$ cat src/rtl/vp_pkg.sv
// vp_pkg: types and constants shared by the vector processor front end
// (fetch_stage, Decode_Stage).
//   PC_W / INSTR_W / CNT_W   default widths
//   NOP_INSTR / HALT_INSTR   special instruction encodings
//   fetch_state_t            fetch FSM states
//   ifid_t                   IF/ID pipeline register payload
package vp_pkg;

  localparam int PC_W    = 16;
  localparam int INSTR_W = 20;
  localparam int CNT_W   = 32;

  localparam logic [INSTR_W-1:0] NOP_INSTR  = 20'h00000;
  localparam logic [INSTR_W-1:0] HALT_INSTR = 20'hFFFFF;

  typedef enum logic {FS_RUN, FS_HALT} fetch_state_t;

  typedef struct packed {
    logic [INSTR_W-1:0] instr;
    logic [PC_W-1:0]    pc;
    logic               valid;
  } ifid_t;

  function automatic logic is_halt(input logic [INSTR_W-1:0] word);
    return word == HALT_INSTR;
  endfunction

endpackage

$ cat src/rtl/fetch_stage_if.sv
// fetch_stage_if: pipeline-facing signals of the fetch stage.
//   stall, flush, br_taken, br_target   control from decode / execute
//   imem_addr, imem_rdata               sync-read instruction memory
//   instr, instr_pc, instr_valid        IF/ID register toward decode
//   halted, fetch_count                 status
// master = fetch_stage side, slave = surrounding pipeline / memory side.
interface fetch_stage_if #(
  parameter int PC_W    = 16,
  parameter int INSTR_W = 20,
  parameter int CNT_W   = 32
);

  logic               stall;
  logic               flush;
  logic               br_taken;
  logic [PC_W-1:0]    br_target;
  logic [PC_W-1:0]    imem_addr;
  logic [INSTR_W-1:0] imem_rdata;
  logic [INSTR_W-1:0] instr;
  logic [PC_W-1:0]    instr_pc;
  logic               instr_valid;
  logic               halted;
  logic [CNT_W-1:0]   fetch_count;

  modport master (
    input  stall, flush, br_taken, br_target, imem_rdata,
    output imem_addr, instr, instr_pc, instr_valid, halted, fetch_count
  );

  modport slave (
    output stall, flush, br_taken, br_target, imem_rdata,
    input  imem_addr, instr, instr_pc, instr_valid, halted, fetch_count
  );

endinterface

$ cat src/rtl/fetch_stage_pc_gen.sv
// pc_gen: next-PC selection and the PC register.
//   clk, rst    clock, synchronous active-high reset
//   br_taken    redirect request, br_target is the new PC
//   hold        keep the current PC (halted or stalled)
//   pc          current PC; memory data for this address is on imem_rdata
//   next_pc     combinational next PC, drives the memory address
module pc_gen #(
  parameter int              PC_W     = 16,
  parameter logic [PC_W-1:0] RESET_PC = '0
) (
  input  logic            clk,
  input  logic            rst,
  input  logic            br_taken,
  input  logic [PC_W-1:0] br_target,
  input  logic            hold,
  output logic [PC_W-1:0] pc,
  output logic [PC_W-1:0] next_pc
);

  logic [PC_W-1:0] pc_q;
  logic [PC_W-1:0] pc_d;

  // rst is part of the mux so the memory sees RESET_PC during reset and
  // returns mem[RESET_PC] on the first cycle afterwards.
  always_comb begin
    pc_d = pc_q + {{(PC_W-1){1'b0}}, 1'b1};
    if (rst) begin
      pc_d = RESET_PC;
    end else if (br_taken) begin
      pc_d = br_target;
    end else if (hold) begin
      pc_d = pc_q;
    end
  end

  always_ff @(posedge clk) begin
    if (rst) begin
      pc_q <= RESET_PC;
    end else begin
      pc_q <= pc_d;
    end
  end

  assign pc      = pc_q;
  assign next_pc = pc_d;

endmodule

$ cat src/rtl/fetch_stage.sv
// fetch_stage: instruction fetch with IF/ID register, RUN/HALT FSM and a
// delivered-instruction counter.
//   clk, rst   clock, synchronous active-high reset
//   bus        fetch_stage_if.master: control in, memory port, IF/ID out
//
// state   | meaning
// FS_RUN  | fetching, PC advances unless stalled
// FS_HALT | HALT word delivered; PC frozen, bubbles until a redirect
module fetch_stage #(
  parameter int              PC_W     = vp_pkg::PC_W,
  parameter int              INSTR_W  = vp_pkg::INSTR_W,
  parameter logic [PC_W-1:0] RESET_PC = '0,
  parameter int              CNT_W    = vp_pkg::CNT_W
) (
  input  logic          clk,
  input  logic          rst,
  fetch_stage_if.master bus
);

  import vp_pkg::fetch_state_t;
  import vp_pkg::FS_RUN;
  import vp_pkg::FS_HALT;

  localparam logic [INSTR_W-1:0] NOP_W  = '0;
  localparam logic [INSTR_W-1:0] HALT_W = '1;

  fetch_state_t       state_q, state_d;
  logic [INSTR_W-1:0] instr_q, instr_d;
  logic [PC_W-1:0]    instr_pc_q, instr_pc_d;
  logic               valid_q, valid_d;
  logic [CNT_W-1:0]   count_q, count_d;
  logic [PC_W-1:0]    pc;
  logic [PC_W-1:0]    next_pc;

  pc_gen #(
    .PC_W     (PC_W),
    .RESET_PC (RESET_PC)
  ) u_pc_gen (
    .clk       (clk),
    .rst       (rst),
    .br_taken  (bus.br_taken),
    .br_target (bus.br_target),
    .hold      ((state_q == FS_HALT) || bus.stall),
    .pc        (pc),
    .next_pc   (next_pc)
  );

  assign bus.imem_addr = next_pc;

  // Squash beats halt beats stall beats load; only the load path can
  // enter HALT, and only a redirect leaves it.
  always_comb begin
    state_d    = state_q;
    instr_d    = instr_q;
    instr_pc_d = instr_pc_q;
    valid_d    = valid_q;
    count_d    = count_q;
    if (bus.br_taken || bus.flush) begin
      instr_d    = NOP_W;
      instr_pc_d = '0;
      valid_d    = 1'b0;
      if (bus.br_taken) begin
        state_d = FS_RUN;
      end
    end else if (state_q == FS_HALT) begin
      instr_d    = NOP_W;
      instr_pc_d = '0;
      valid_d    = 1'b0;
    end else if (!bus.stall) begin
      instr_d    = bus.imem_rdata;
      instr_pc_d = pc;
      valid_d    = 1'b1;
      count_d    = count_q + {{(CNT_W-1){1'b0}}, 1'b1};
      if (bus.imem_rdata == HALT_W) begin
        state_d = FS_HALT;
      end
    end
  end

  always_ff @(posedge clk) begin
    if (rst) begin
      state_q    <= FS_RUN;
      instr_q    <= NOP_W;
      instr_pc_q <= '0;
      valid_q    <= 1'b0;
      count_q    <= '0;
    end else begin
      state_q    <= state_d;
      instr_q    <= instr_d;
      instr_pc_q <= instr_pc_d;
      valid_q    <= valid_d;
      count_q    <= count_d;
    end
  end

  assign bus.instr       = instr_q;
  assign bus.instr_pc    = instr_pc_q;
  assign bus.instr_valid = valid_q;
  assign bus.halted      = (state_q == FS_HALT);
  assign bus.fetch_count = count_q;

endmodule
$ cat src/flat_wrapper.sv
// flat-port wrapper written by rule: the top's interface ports become plain ports
module fetch_stage_flat import vp_pkg::fetch_state_t; import vp_pkg::FS_RUN; import vp_pkg::FS_HALT;
#(
  parameter int              PC_W     = vp_pkg::PC_W,
  parameter int              INSTR_W  = vp_pkg::INSTR_W,
  parameter logic [PC_W-1:0] RESET_PC = '0,
  parameter int              CNT_W    = vp_pkg::CNT_W
)
  (clk, rst, bus_stall, bus_flush, bus_br_taken, bus_br_target, bus_imem_rdata, bus_imem_addr, bus_instr, bus_instr_pc, bus_instr_valid, bus_halted, bus_fetch_count);
  fetch_stage_if #(.PC_W(PC_W), .INSTR_W(INSTR_W), .CNT_W(CNT_W)) bus_i ();
  input  logic clk;
  input  logic rst;
  input wire logic [$bits(bus_i.stall)-1:0] bus_stall;
  input wire logic [$bits(bus_i.flush)-1:0] bus_flush;
  input wire logic [$bits(bus_i.br_taken)-1:0] bus_br_taken;
  input wire logic [$bits(bus_i.br_target)-1:0] bus_br_target;
  input wire logic [$bits(bus_i.imem_rdata)-1:0] bus_imem_rdata;
  output wire logic [$bits(bus_i.imem_addr)-1:0] bus_imem_addr;
  output wire logic [$bits(bus_i.instr)-1:0] bus_instr;
  output wire logic [$bits(bus_i.instr_pc)-1:0] bus_instr_pc;
  output wire logic [$bits(bus_i.instr_valid)-1:0] bus_instr_valid;
  output wire logic [$bits(bus_i.halted)-1:0] bus_halted;
  output wire logic [$bits(bus_i.fetch_count)-1:0] bus_fetch_count;
  assign bus_i.stall = bus_stall;
  assign bus_i.flush = bus_flush;
  assign bus_i.br_taken = bus_br_taken;
  assign bus_i.br_target = bus_br_target;
  assign bus_i.imem_rdata = bus_imem_rdata;
  assign bus_imem_addr = bus_i.imem_addr;
  assign bus_instr = bus_i.instr;
  assign bus_instr_pc = bus_i.instr_pc;
  assign bus_instr_valid = bus_i.instr_valid;
  assign bus_halted = bus_i.halted;
  assign bus_fetch_count = bus_i.fetch_count;
  fetch_stage #(.PC_W(PC_W), .INSTR_W(INSTR_W), .RESET_PC(RESET_PC), .CNT_W(CNT_W)) u_core (.clk(clk), .rst(rst), .bus(bus_i));
endmodule
$ cat config.mk
export PLATFORM = asap7
export DESIGN_NAME = fetch_stage_flat
export DESIGN_NICKNAME = d
export VERILOG_FILES = /design/src/rtl/vp_pkg.sv /design/src/rtl/fetch_stage_if.sv /design/src/rtl/fetch_stage_pc_gen.sv /design/src/rtl/fetch_stage.sv /design/src/flat_wrapper.sv
export SDC_FILE = /design/constraint.sdc
export NUM_CORES = 1
export LEC_CHECK = 0
export ABC_AREA = 1
export ABC_CLOCK_PERIOD_IN_PS = 620
export BUFFER_PORTS_ARGS = -buffer_cell BUFx4_ASAP7_75t_R
export CORE_MARGIN = 1
export CORE_UTILIZATION = 50
export CORNER = TC
export DETAILED_ROUTE_END_ITERATION = 8
export HOLD_SLACK_MARGIN = 12.0
export PLACE_DENSITY = 0.83
export RECOVER_POWER = 25
export SYNTH_ARGS = -nofsm -noshare
export SYNTH_HDL_FRONTEND = slang
export SYNTH_HIERARCHICAL = 1
export SYNTH_MINIMUM_KEEP_SIZE = 0
export SYNTH_SLANG_ARGS = --single-unit
$ cat constraint.sdc
# times in ps, capacitances in fF
create_clock -name clk -period 620 [get_ports clk]
set_clock_uncertainty 5 [all_clocks]
set_input_delay 31 -clock clk [delete_from_list [all_inputs] [get_ports clk]]
set_output_delay 31 -clock clk [all_outputs]
set_load 0.5 [all_outputs]
==> results of run 1 <==
## tightest hold or removal path, stage by stage
cell and delay (ps):
BUFx4 31, AO21x1 28, AOI21x1 10
## registers in the layout, indices dropped and copies added, names as in the netlist
register / cells
u_core/bus.instr_valid: 1
u_core/bus.instr: 20
u_core/bus.fetch_count: 32
u_core/u_pc_gen/pc: 16
u_core/bus.instr_pc: 16
u_core/bus.halted: 1
## cell usage after synthesis, types with 5 or more instances
cell,n
AOI21x1,42
AND2x2,57
DFFHQNx1,86
OA21x2,12
NOR3x1,10
NAND2x1,42
XOR2x2,8
OAI21x1,19
NOR2x1,91
NAND3x1,10
NOR2x2,5
BUFx2,18
AND4x1,7
AND3x1,20
AO21x1,57
INVx1,124
## path summary, 6_finish.rpt
path / start / endpoint / slack (ps) / cells after the start
hold reg to reg: u_core/bus.instr_valid$_SDFFE_PP0N_ / u_core/bus.instr_valid$_SDFFE_PP0N_ / 64 / 2
setup reg to reg: u_core/bus.halted$_SDFFE_PP0P_ / u_core/bus.fetch_count[23]$_SDFFE_PP0P_ / 301 / 9
setup / recovery: u_core/bus.halted$_SDFFE_PP0P_ / bus_imem_addr[14] / 209 / 11
hold / removal: bus_br_taken / u_core/u_pc_gen/pc[11]$_SDFF_PP0_ / 16 / 3
## kinds of logic (layout without fill, tap and decap cells)
logic type | after synthesis | count (layout)
buf+inv | 150 | 320
simple gates | 252 | 252
compound gates | 134 | 134
flops | 86 | 86
xor+xnor | 9 | 9
## power by group
| group | switching (mW) | leakage (nW) | internal, mW |
|---|---|---|---|
| registers | 0.00335 | 19.0 | 0.167 |
| logic | 0.0237 | 65.4 | 0.0258 |
| clock network | 0.0610 | 2.63 | 0.0533 |
| total | 0.0880 | 87.0 | 0.246 |
## metrics by stage
step / setup slack, ps / instance area [µm²]
floorplan: 335 / 72.5
global placement: 294 / 86.0
detailed placement: 286 / 86.0
CTS: 211 / 91.5
global route: 191 / 91.4
finish: 209 / 91.4
## final cells by class
class / instances / share of cell area
clock buffer: 11 / 0.0171
clock inverter: 5 / 0.00495
inverter: 128 / 0.0622
multi-input combinational: 395 / 0.432
sequential: 86 / 0.274
tap: 88 / 0.0281
timing repair buffer: 176 / 0.181
## routing by layer
layer	vias to the layer above	track usage	routed length [µm]
M7	-	0	0
M6	0	0	0
M5	0	0.0355	61
M4	68	0.0247	130
M3	287	0.186	706
M2	2813	0.213	589
M1	2274	-	-
==> summary.txt, run 1 <==
Critical path
  – WP data required: 584 ps
  – Crit-path max cell delay: 69 ps
  – CP arrival: 375 ps
  – WS Path Type: flip-flop to primary output
  – Critical path endpoint category: primary output
  – CP top delay family: simple AND/OR/NAND/NOR gates
  – Critical-path cell list: INVx4 > NOR2x1 > INVx1 > NOR2x2 > NAND2x2 > NOR2x2 > NAND2x2 > OAI21x1 > NAND2x1 > AOI21x1 > BUFx4
  – CP Max Fanout: 5
  – Crit start category: flip-flop
  – Slowest library cell on the worst path: DFFHQNx1
  – WP buf/inv: 3

Timing
  – Hold WS: ~16 ps
  – Final setup viols: 0
  – Tcrit/Tclk final: 0.663
  – Final-report max-slew violation count: 0
  – RSZ-0062 raised after global routing: no
  – Slew at the pin with the worst max-slew slack: 259 ps
  – Slew headroom: 0.192
  – Final setup TNS: 0 ps
  – Hold Vio Cnt, Final: 0
  – Final worst path period need: just over 400 ps
  – Max Clock Freq: between 2 and 2.5 GHz

Route
  – Via density per instance: 6.12
  – TritonRoute pass-1 iters: 3
  – Post-route DRC: 0
  – Starting DRC count in detailed routing: about 90
  – ANT nets after route: 0
  – Post-DR wirelength/cell: ~1.7 µm
  – Via Count: around 5,400
  – Routed Wire Length: 1490 µm

Power
  – Leak Pwr: 87.0 nW
  – Power Density: ~3700 nW/µm²
  – Total Power: approximately 330 µW
  – Maximum VDD drop: roughly 0.0013 V

Synthesis
  – Asr flop ratio synth: 0
  – Synth top area share: 0.346
  – Main combinational cell family by area after synthesis: simple AND/OR/NAND/NOR gates
  – Synth Instances: 631
  – Post-synthesis compound-gate area fraction: 0.191
  – Synth Area per Inst: about 0.11 µm²
  – Adder-cell share of the synthesized area: 0
  – Post-synthesis sequential area ratio: 0.346
  – Post-Synthesis Cell Area: just over 70 µm²
  – Xor/xnor share of the synthesized area: 0.0199
  – Commonest register cell after synthesis: DFFHQNx1
  – Cell taking the most area after synthesis: DFFHQNx1
  – Syn Nets: 672
  – Yosys cell types: 30
  – Register bit total from synthesis: between 80 and 90
  – Simple logic cell fraction of the synthesized area: 0.335
  – Synth top area cells: DFFHQNx1 35%, NOR2x1 11%, INVx1 7.5%
  – Ys Warns: 34

Clock network
  – Postcts setup bufs: 0
  – Deepest clock path buffer count: 2
  – Clock latency at the later pin of the worst-skew pair: approximately 66 ps
  – H-tree levels: 3
  – CTS buffer count: 9
  – Hold_buf cts: 48
  – PostCTS Resize Cnt: 0
  – CTS clk-pin slew, worst paths: roughly 26 ps
  – CTS tree: done
  – Sink Count: between 80 and 90
  – Clock Tree Root: BUFx4

Finish
  – Nets: between 800 and 900
  – Reg area: between 20 and 30 µm²
  – ANT cells: 0
  – Most common cell after layout, fill and taps aside: BUFx4
  – Final non-filler cell total: about 900
  – Share of layout cells above drive strength 1: 0.360
  – Area grow syn2layout: 26.0%
  – Fill count: between 700 and 800
  – Core Util, Final: 0.642
  – Most frequent cells in the layout: 135 x BUFx4, 124 x INVx1, 92 x NOR2x1
  – Area of the multi-input gates: around 40 µm²

Status
  – Status: complete, no violations

Place
  – Placer Congestion: 0.610
  – Dpl hpwl: between 1000 and 1500 µm
  – Input/output buffers: between 100 and 150
  – Placed cells: 825

Hold path
  – Hold Crit Class: input port to flip-flop

Global route
  – Total grt overflow: 0
  – First-pass GRT wire length: between 2000 and 2500 µm
  – Pin count of the biggest net entering global routing: 44
  – Number of global-route vias before repair: approximately 5,300
  – GRT Util Overall: 0.0943

Run
  – Max-cap viol count: 0

Die
  – Die height: about 14 µm
  – # IOs: 127
  – Die Area: roughly 200 µm²
  – Initial core utilization: 0.509
  – Die width: between 10 and 15 µm
  – Core area: 142 µm²
  – Row cnt: 44
No activity file was read; power rests on OpenSTA's default activity.
==> run 2: changes to the inputs <==
- ABC_CLOCK_PERIOD_IN_PS: 620 -> 355
- PLACE_DENSITY: 0.83 -> 0.86
- clock period: 620 -> 355 ps (I/O delays scaled with it)
==> summary.txt, run 2 (same netlist as run 1, synthesis figures left out) <==
Status
  – Failing checks: setup timing
  – Status: complete, but fails checks

Finish
  – ANT cells: 0 (unchanged)
  – Core Util, Final: 0.678 (+0.0361)
  – Most common cell after layout, fill and taps aside: BUFx4
  – Nets: 902 (+7.8%)
  – Area grow syn2layout: 33.1%
  – Most frequent cells in the layout: 125 x BUFx4, 121 x INVx1, 91 x BUFx2, 91 x NOR2x1, 86 x DFFHQNx1
  – Share of layout cells above drive strength 1: 0.415 (+0.0550)
  – Largest register FFs: 32 (unchanged)
  – Final non-filler cell total: 954 (+7.3%)

Critical path
  – CP dominant cell by count: NOR2x2
  – Crit path depth: 12 (+1)
  – WS Path Type: flip-flop to primary output
  – CP Max Fanout: 5 (unchanged)
  – WP data required: 332 ps (-252 ps)
  – CP arrival: 340 ps (-36 ps)
  – R2r setup slk: 34 ps (-267 ps)
  – Critical path endpoint category: primary output
  – Crit start category: flip-flop
  – Worst Reg-to-Reg Cells: 10 (+1)
  – CP top delay family: simple AND/OR/NAND/NOR gates
  – Slowest library cell on the worst path: DFFHQNx1
  – WP buf/inv: 4 (+1)
  – Crit-path max cell delay: 68 ps (about the same)
  – Critical-path cell list: INVx4 > NOR2x2 > INVx3 > NOR2x2 > NAND2x2 > NOR2x2 > NAND2x2 > INVx2 > NAND2x1 > NAND2x1 > AOI21x1 > BUFx4f

Timing
  – Max Clock Freq: 2.76 GHz
  – Slew headroom: 0.401 (+0.209)
  – Final setup viols: 5 (+5)
  – Hold WS: 15.0 ps (-1.11 ps)
  – Final-report max-slew violation count: 0 (unchanged)
  – Slew at the pin with the worst max-slew slack: 192 ps (-66.9 ps)
  – RSZ-0062 raised after global routing: yes
  – Final worst path period need: around 360 ps
  – Tcrit/Tclk final: 1.02
  – Hold Vio Cnt, Final: 0 (unchanged)
  – Worst setup margin: -7.26 ps (-216 ps)

Clock network
  – Clock Tree Root: BUFx4
  – Sink Count: 86 (unchanged)
  – H-tree levels: 3 (unchanged)
  – CTS clk-pin slew, worst paths: 29 ps (+3 ps)
  – CTS tree: done
  – Deepest clock path buffer count: 2 (unchanged)
  – CTS buffer count: 9 (unchanged)
  – Clock latency at the later pin of the worst-skew pair: 66 ps (about the same)

Run
  – Max-cap viol count: 0 (unchanged)

Route
  – Starting DRC count in detailed routing: 111 (+22%)
  – Post-DR wirelength/cell: 1.76 µm (+5.4%)
  – Via Count: 5,961 (+9.5%)
  – Routed Wire Length: 1680 µm (+13%)
  – TritonRoute pass-1 iters: 4 (+1)
  – Post-route DRC: 0 (unchanged)
  – ANT nets after route: 0 (unchanged)
  – Via density per instance: 6.25 (+2.1%)

Place
  – Dpl hpwl: 1160 µm (+0.41%)
  – Input/output buffers: 126 (unchanged)
  – Placer Congestion: 0.564 (-7.6%)
  – Placed cells: 826 (+0.12%)

Die
  – Initial core utilization: 0.509 (unchanged)
  – # IOs: 127 (unchanged)
  – Die Area: 197 µm² (unchanged)
  – Row cnt: 44 (unchanged)
  – Die height: 14.0 µm (unchanged)
  – Die width: 14.0 µm (unchanged)
  – Core area: 142 µm² (unchanged)

Global route
  – First-pass GRT wire length: 2660 µm (+9.9%)
  – Total grt overflow: 0 (unchanged)
  – Number of global-route vias before repair: 5,754 (+8.5%)
  – M4 Resource Use GR: 0.0269 (+0.00223)
  – M3 usage: 0.212 (+0.0258)
  – Pin count of the biggest net entering global routing: 53 (+20%)
  – M2 global-route usage: 0.227 (+0.0136)
  – GRT Util Overall: 0.104 (+0.00920)
  – Gr busiest metal: M2

Hold path
  – Hold Crit Class: input port to flip-flop
  – Number of cells on the worst hold path: 4 (+1)

Power
  – Maximum VDD drop: 0.00204 V (+57%)
  – Power Density: 5900 nW/µm² (+61%)
  – Leak Pwr: 93.2 nW (+7.2%)
## run 2: worst paths after layout
path | from | end
setup reg to reg | u_core/bus.halted$_SDFFE_PP0P_ | u_core/bus.fetch_count[21]$_SDFFE_PP0P_
hold reg to reg | u_core/bus.instr_valid$_SDFFE_PP0N_ | u_core/bus.instr_valid$_SDFFE_PP0N_
setup / recovery | u_core/bus.halted$_SDFFE_PP0P_ | bus_imem_addr[13]
hold / removal | bus_br_taken | u_core/u_pc_gen/pc[4]$_SDFF_PP0_
## run 2: worst min-delay path: stages
cell and delay, ps:
BUFx4 31, AO21x1 26, BUFx2 19, AOI21x1 7
## run 2: stage by stage
stage          cell area [µm²]  power, mW  setup TNS [ps]  worst slack (ps)
5_1_grt                   96.5      0.583           -98.7             -19.7
6_report                  96.5      0.569           -10.4             -7.26
3_3_place_gp              86.2      0.386               0              42.3
2_1_floorplan             72.5      0.361               0              79.5
3_5_place_dp              86.2      0.387               0              35.6
4_1_cts                   95.2      0.564           -2.90             -1.47
## run 2: timing repair
| item | in CTS | in global routing |
|---|---|---|
| hold buffers | 90 | 0 |
| pin swaps | 10 | 15 |
| resized for setup | 8 | 6 |
| endpoints found under the hold margin | 47 | 0 |
| endpoints found under the setup margin | 12 | 11 |
| setup buffers | 8 | 14 |
## run 2: power breakdown
group | leakage, nW | internal, mW | switching, mW
registers | 19.0 | 0.291 | 0.00588
clock network | 1.85 | 0.0649 | 0.104
logic | 72.4 | 0.0562 | 0.0472
## run 2: layout make-up
class | count | area, µm²
Multi-Input combinational cell | 395 | 39.7
Clock inverter | 4 | 0.365
Sequential cell | 86 | 25.1
Clock buffer | 12 | 1.22
Timing Repair Buffer | 241 | 21.9
Inverter | 128 | 5.74
Fill cell | 691 | 45.9
Tap cell | 88 | 2.57
## run 2: metal layers
metal	vias to the layer above	wire length (µm)
M1	2403	-
M2	3131	638
M3	345	817
M4	82	159
M5	0	68
M6	0	0
M7	-	0
==> run 3: changes to the inputs <==
- ABC_CLOCK_PERIOD_IN_PS: 355 -> 320
- BUFFER_PORTS_ARGS: -buffer_cell BUFx4_ASAP7_75t_R -> unset
- DONT_BUFFER_PORTS: unset -> 1
- PLACE_DENSITY: 0.86 -> 0.78
- clock period: 355 -> 320 ps (I/O delays scaled with it)
==> summary.txt, run 3 (same netlist as run 1, synthesis figures left out) <==
Route
  – Via Count: 5,539 (-7.1%)
  – ANT nets after route: 0 (unchanged)
  – Post-route DRC: 0 (unchanged)
  – Starting DRC count in detailed routing: 93 (-16%)
  – M3 Wirelength: 757 µm (-7.3%)
  – Highest routed layer: M5
  – M2 WL: 571 µm (-11%)
  – TritonRoute pass-1 iters: 6 (+2)
  – Post-DR wirelength/cell: 1.81 µm (+2.6%)
  – Routed Wire Length: 1570 µm (-6.8%)
  – WL M4: 171 µm (+7.5%)
  – Via density per instance: 6.40 (+2.4%)

Critical path
  – Critical Path Start: u_core/bus.halted$_SDFFE_PP0P_
  – CP arrival: 308 ps (-31 ps)
  – WS Path Type: flip-flop to primary output
  – WP data required: 299 ps (-33 ps)
  – Worst r2r src: u_core/bus.halted$_SDFFE_PP0P_
  – Critical path endpoint category: primary output
  – CP Max Fanout: 5 (unchanged)
  – Crit start category: flip-flop

Finish
  – ANT cells: 0 (unchanged)
  – Share of layout cells above drive strength 1: 0.346 (-0.0688)
  – Area grow syn2layout: 18.9%
  – Largest register FFs: 32 (unchanged)
  – Nets: 814 (-9.8%)
  – Most common cell after layout, fill and taps aside: BUFx2
  – Design Area, Final: 86.2 µm² (-11%)
  – Most frequent cells in the layout: 133 x BUFx2, 122 x INVx1, 91 x NOR2x1

Die
  – Initial core utilization: 0.509 (unchanged)
  – Die width: 14.0 µm (unchanged)
  – # IOs: 127 (unchanged)
  – Row cnt: 44 (unchanged)
  – Die height: 14.0 µm (unchanged)
  – Core area: 142 µm² (unchanged)
  – Die Area: 197 µm² (unchanged)

Timing
  – Final worst path period need: approximately 330 ps
  – Worst setup margin: -9.46 ps (-2.20 ps)
  – Max Clock Freq: a little over 3 GHz
  – Final setup TNS: -57.1 ps (-46.7 ps)
  – Slew at the pin with the worst max-slew slack: 187 ps (-4.63 ps)
  – Final-report max-slew violation count: 0 (unchanged)
  – RSZ-0062 raised after global routing: yes
  – Hold WS: 15.7 ps (+0.706 ps)
  – Slew headroom: 0.415 (+0.0145)
  – Tcrit/Tclk final: 1.03
  – Hold Vio Cnt, Final: 0 (unchanged)
  – Final setup viols: 10 (+5)

Place
  – Dpl hpwl: 1080 µm (-6.6%)
  – Placer Congestion: 0.614 (+8.8%)
  – Pre-CTS WS: 27.7 ps (-7.85 ps)
  – Input/output buffers: 0 (-100%)
  – Cell area after placement: 73.3 µm² (-15%)

Global route
  – Number of global-route vias before repair: 5,416 (-5.9%)
  – Total grt overflow: 0 (unchanged)
  – GRT Util Overall: 0.0987 (-0.00481)
  – Pin count of the biggest net entering global routing: 54 (+1.9%)
  – First-pass GRT wire length: 2520 µm (-5.3%)

Run
  – Max-cap viol count: 0 (unchanged)

Power
  – Switching Power: 169 µW (+7.8%)
  – Power Density: 7160 nW/µm² (+21%)
  – Switching Share: 0.274 (-0.00166)
  – Clock Power Share: 0.313 (+0.017)
  – Int Pwr: 448 µW (+8.7%)
  – Comb pwr share: 0.153 (-0.029)
  – Leak Pwr: 74.3 nW (-20%)
  – Reg power frac: 0.534 (+0.012)
  – Maximum VDD drop: 0.00278 V (+36%)

Hold path
  – Hold Crit Class: input port to flip-flop
  – Hold path startpoint: bus_imem_rdata[1]

Status
  – Failing checks: setup timing
  – Status: complete, but fails checks

Clock network
  – Clock Tree Root: BUFx4
  – Sink Count: 86 (unchanged)
  – Clock latency at the later pin of the worst-skew pair: 65 ps (about the same)
  – CTS clk-pin slew, worst paths: 26 ps (-3 ps)
  – Deepest clock path buffer count: 2 (unchanged)
  – H-tree levels: 3 (unchanged)
  – CTS buffer count: 9 (unchanged)
  – CTS tree: done
-- run 3: changes by cell type in the layout (fill, tap and decap cells not counted), moves of 2 or more --
cell / previous run / this run
BUFx3: 24 / 19
BUFx4f: 12 / 1
BUFx4: 125 / 9
BUFx6f: 0 / 2
BUFx2: 91 / 133
-- run 3: path summary, 6_finish.rpt --
path	to	slack [ps]	cells past startpoint
max	bus_imem_addr[13]	-9	11
min	u_core/bus.instr[1]$_SDFFE_PP0N_	16	5
max reg2reg	u_core/u_pc_gen/pc[13]$_SDFF_PP0_	6	14
min reg2reg	u_core/bus.instr_valid$_SDFFE_PP0N_	65	2
-- run 3: timing repair --
item | in CTS | in global routing
setup endpoints to repair | 12 | 11
hold buffers | 133 | 0
setup buffers | 9 | 8
hold endpoints to repair | 64 | 0
pin swaps | 9 | 10
resized for setup | 2 | 2
-- run 3: area by class of cell --
class                           count  area (µm²)
Clock inverter                      4       0.350
Sequential cell                    86        25.1
Tap cell                           88        2.57
Timing Repair Buffer              153        11.6
Inverter                          128        5.73
Clock buffer                       12        1.31
Multi-Input combinational cell    395        39.6
Fill cell                         701        56.2
-- run 3: power groups by stage --
stage	clock (mW)	combinational (mW)	sequential [mW]
2_1_floorplan	0	0.0581	0.343
3_3_place_gp	0	0.0568	0.343
3_5_place_dp	0	0.0575	0.344
4_1_cts	0.195	0.0904	0.330
5_1_grt	0.205	0.0984	0.330
6_report	0.193	0.0943	0.330
-- run 3: metal layers --
layer | vias up | global-route usage
M1 | 2227 | -
M2 | 2864 | 0.206
M3 | 361 | 0.206
M4 | 87 | 0.0348
M5 | 0 | 0.0317
M6 | 0 | 0
M7 | - | 0
-- run 3: critical path: stages (launching register included) --
cell      delay, ps
DFFHQNx1         67
INVx4            15
NOR2x2           15
INVx3            12
NOR2x2           13
NAND2x2          23
NOR2x2           23
NAND2x2          23
INVx2            10
NAND2x1          12
NAND2x1          14
AOI21x1          15
-- run 3: per-stage QoR --
step,total power [mW],cells,utilization
finish,0.617,866,0.605
global route,0.634,866,0.605
global placement,0.400,700,0.515
floorplan,0.401,631,-
detailed placement,0.401,700,0.515
CTS,0.616,858,0.600
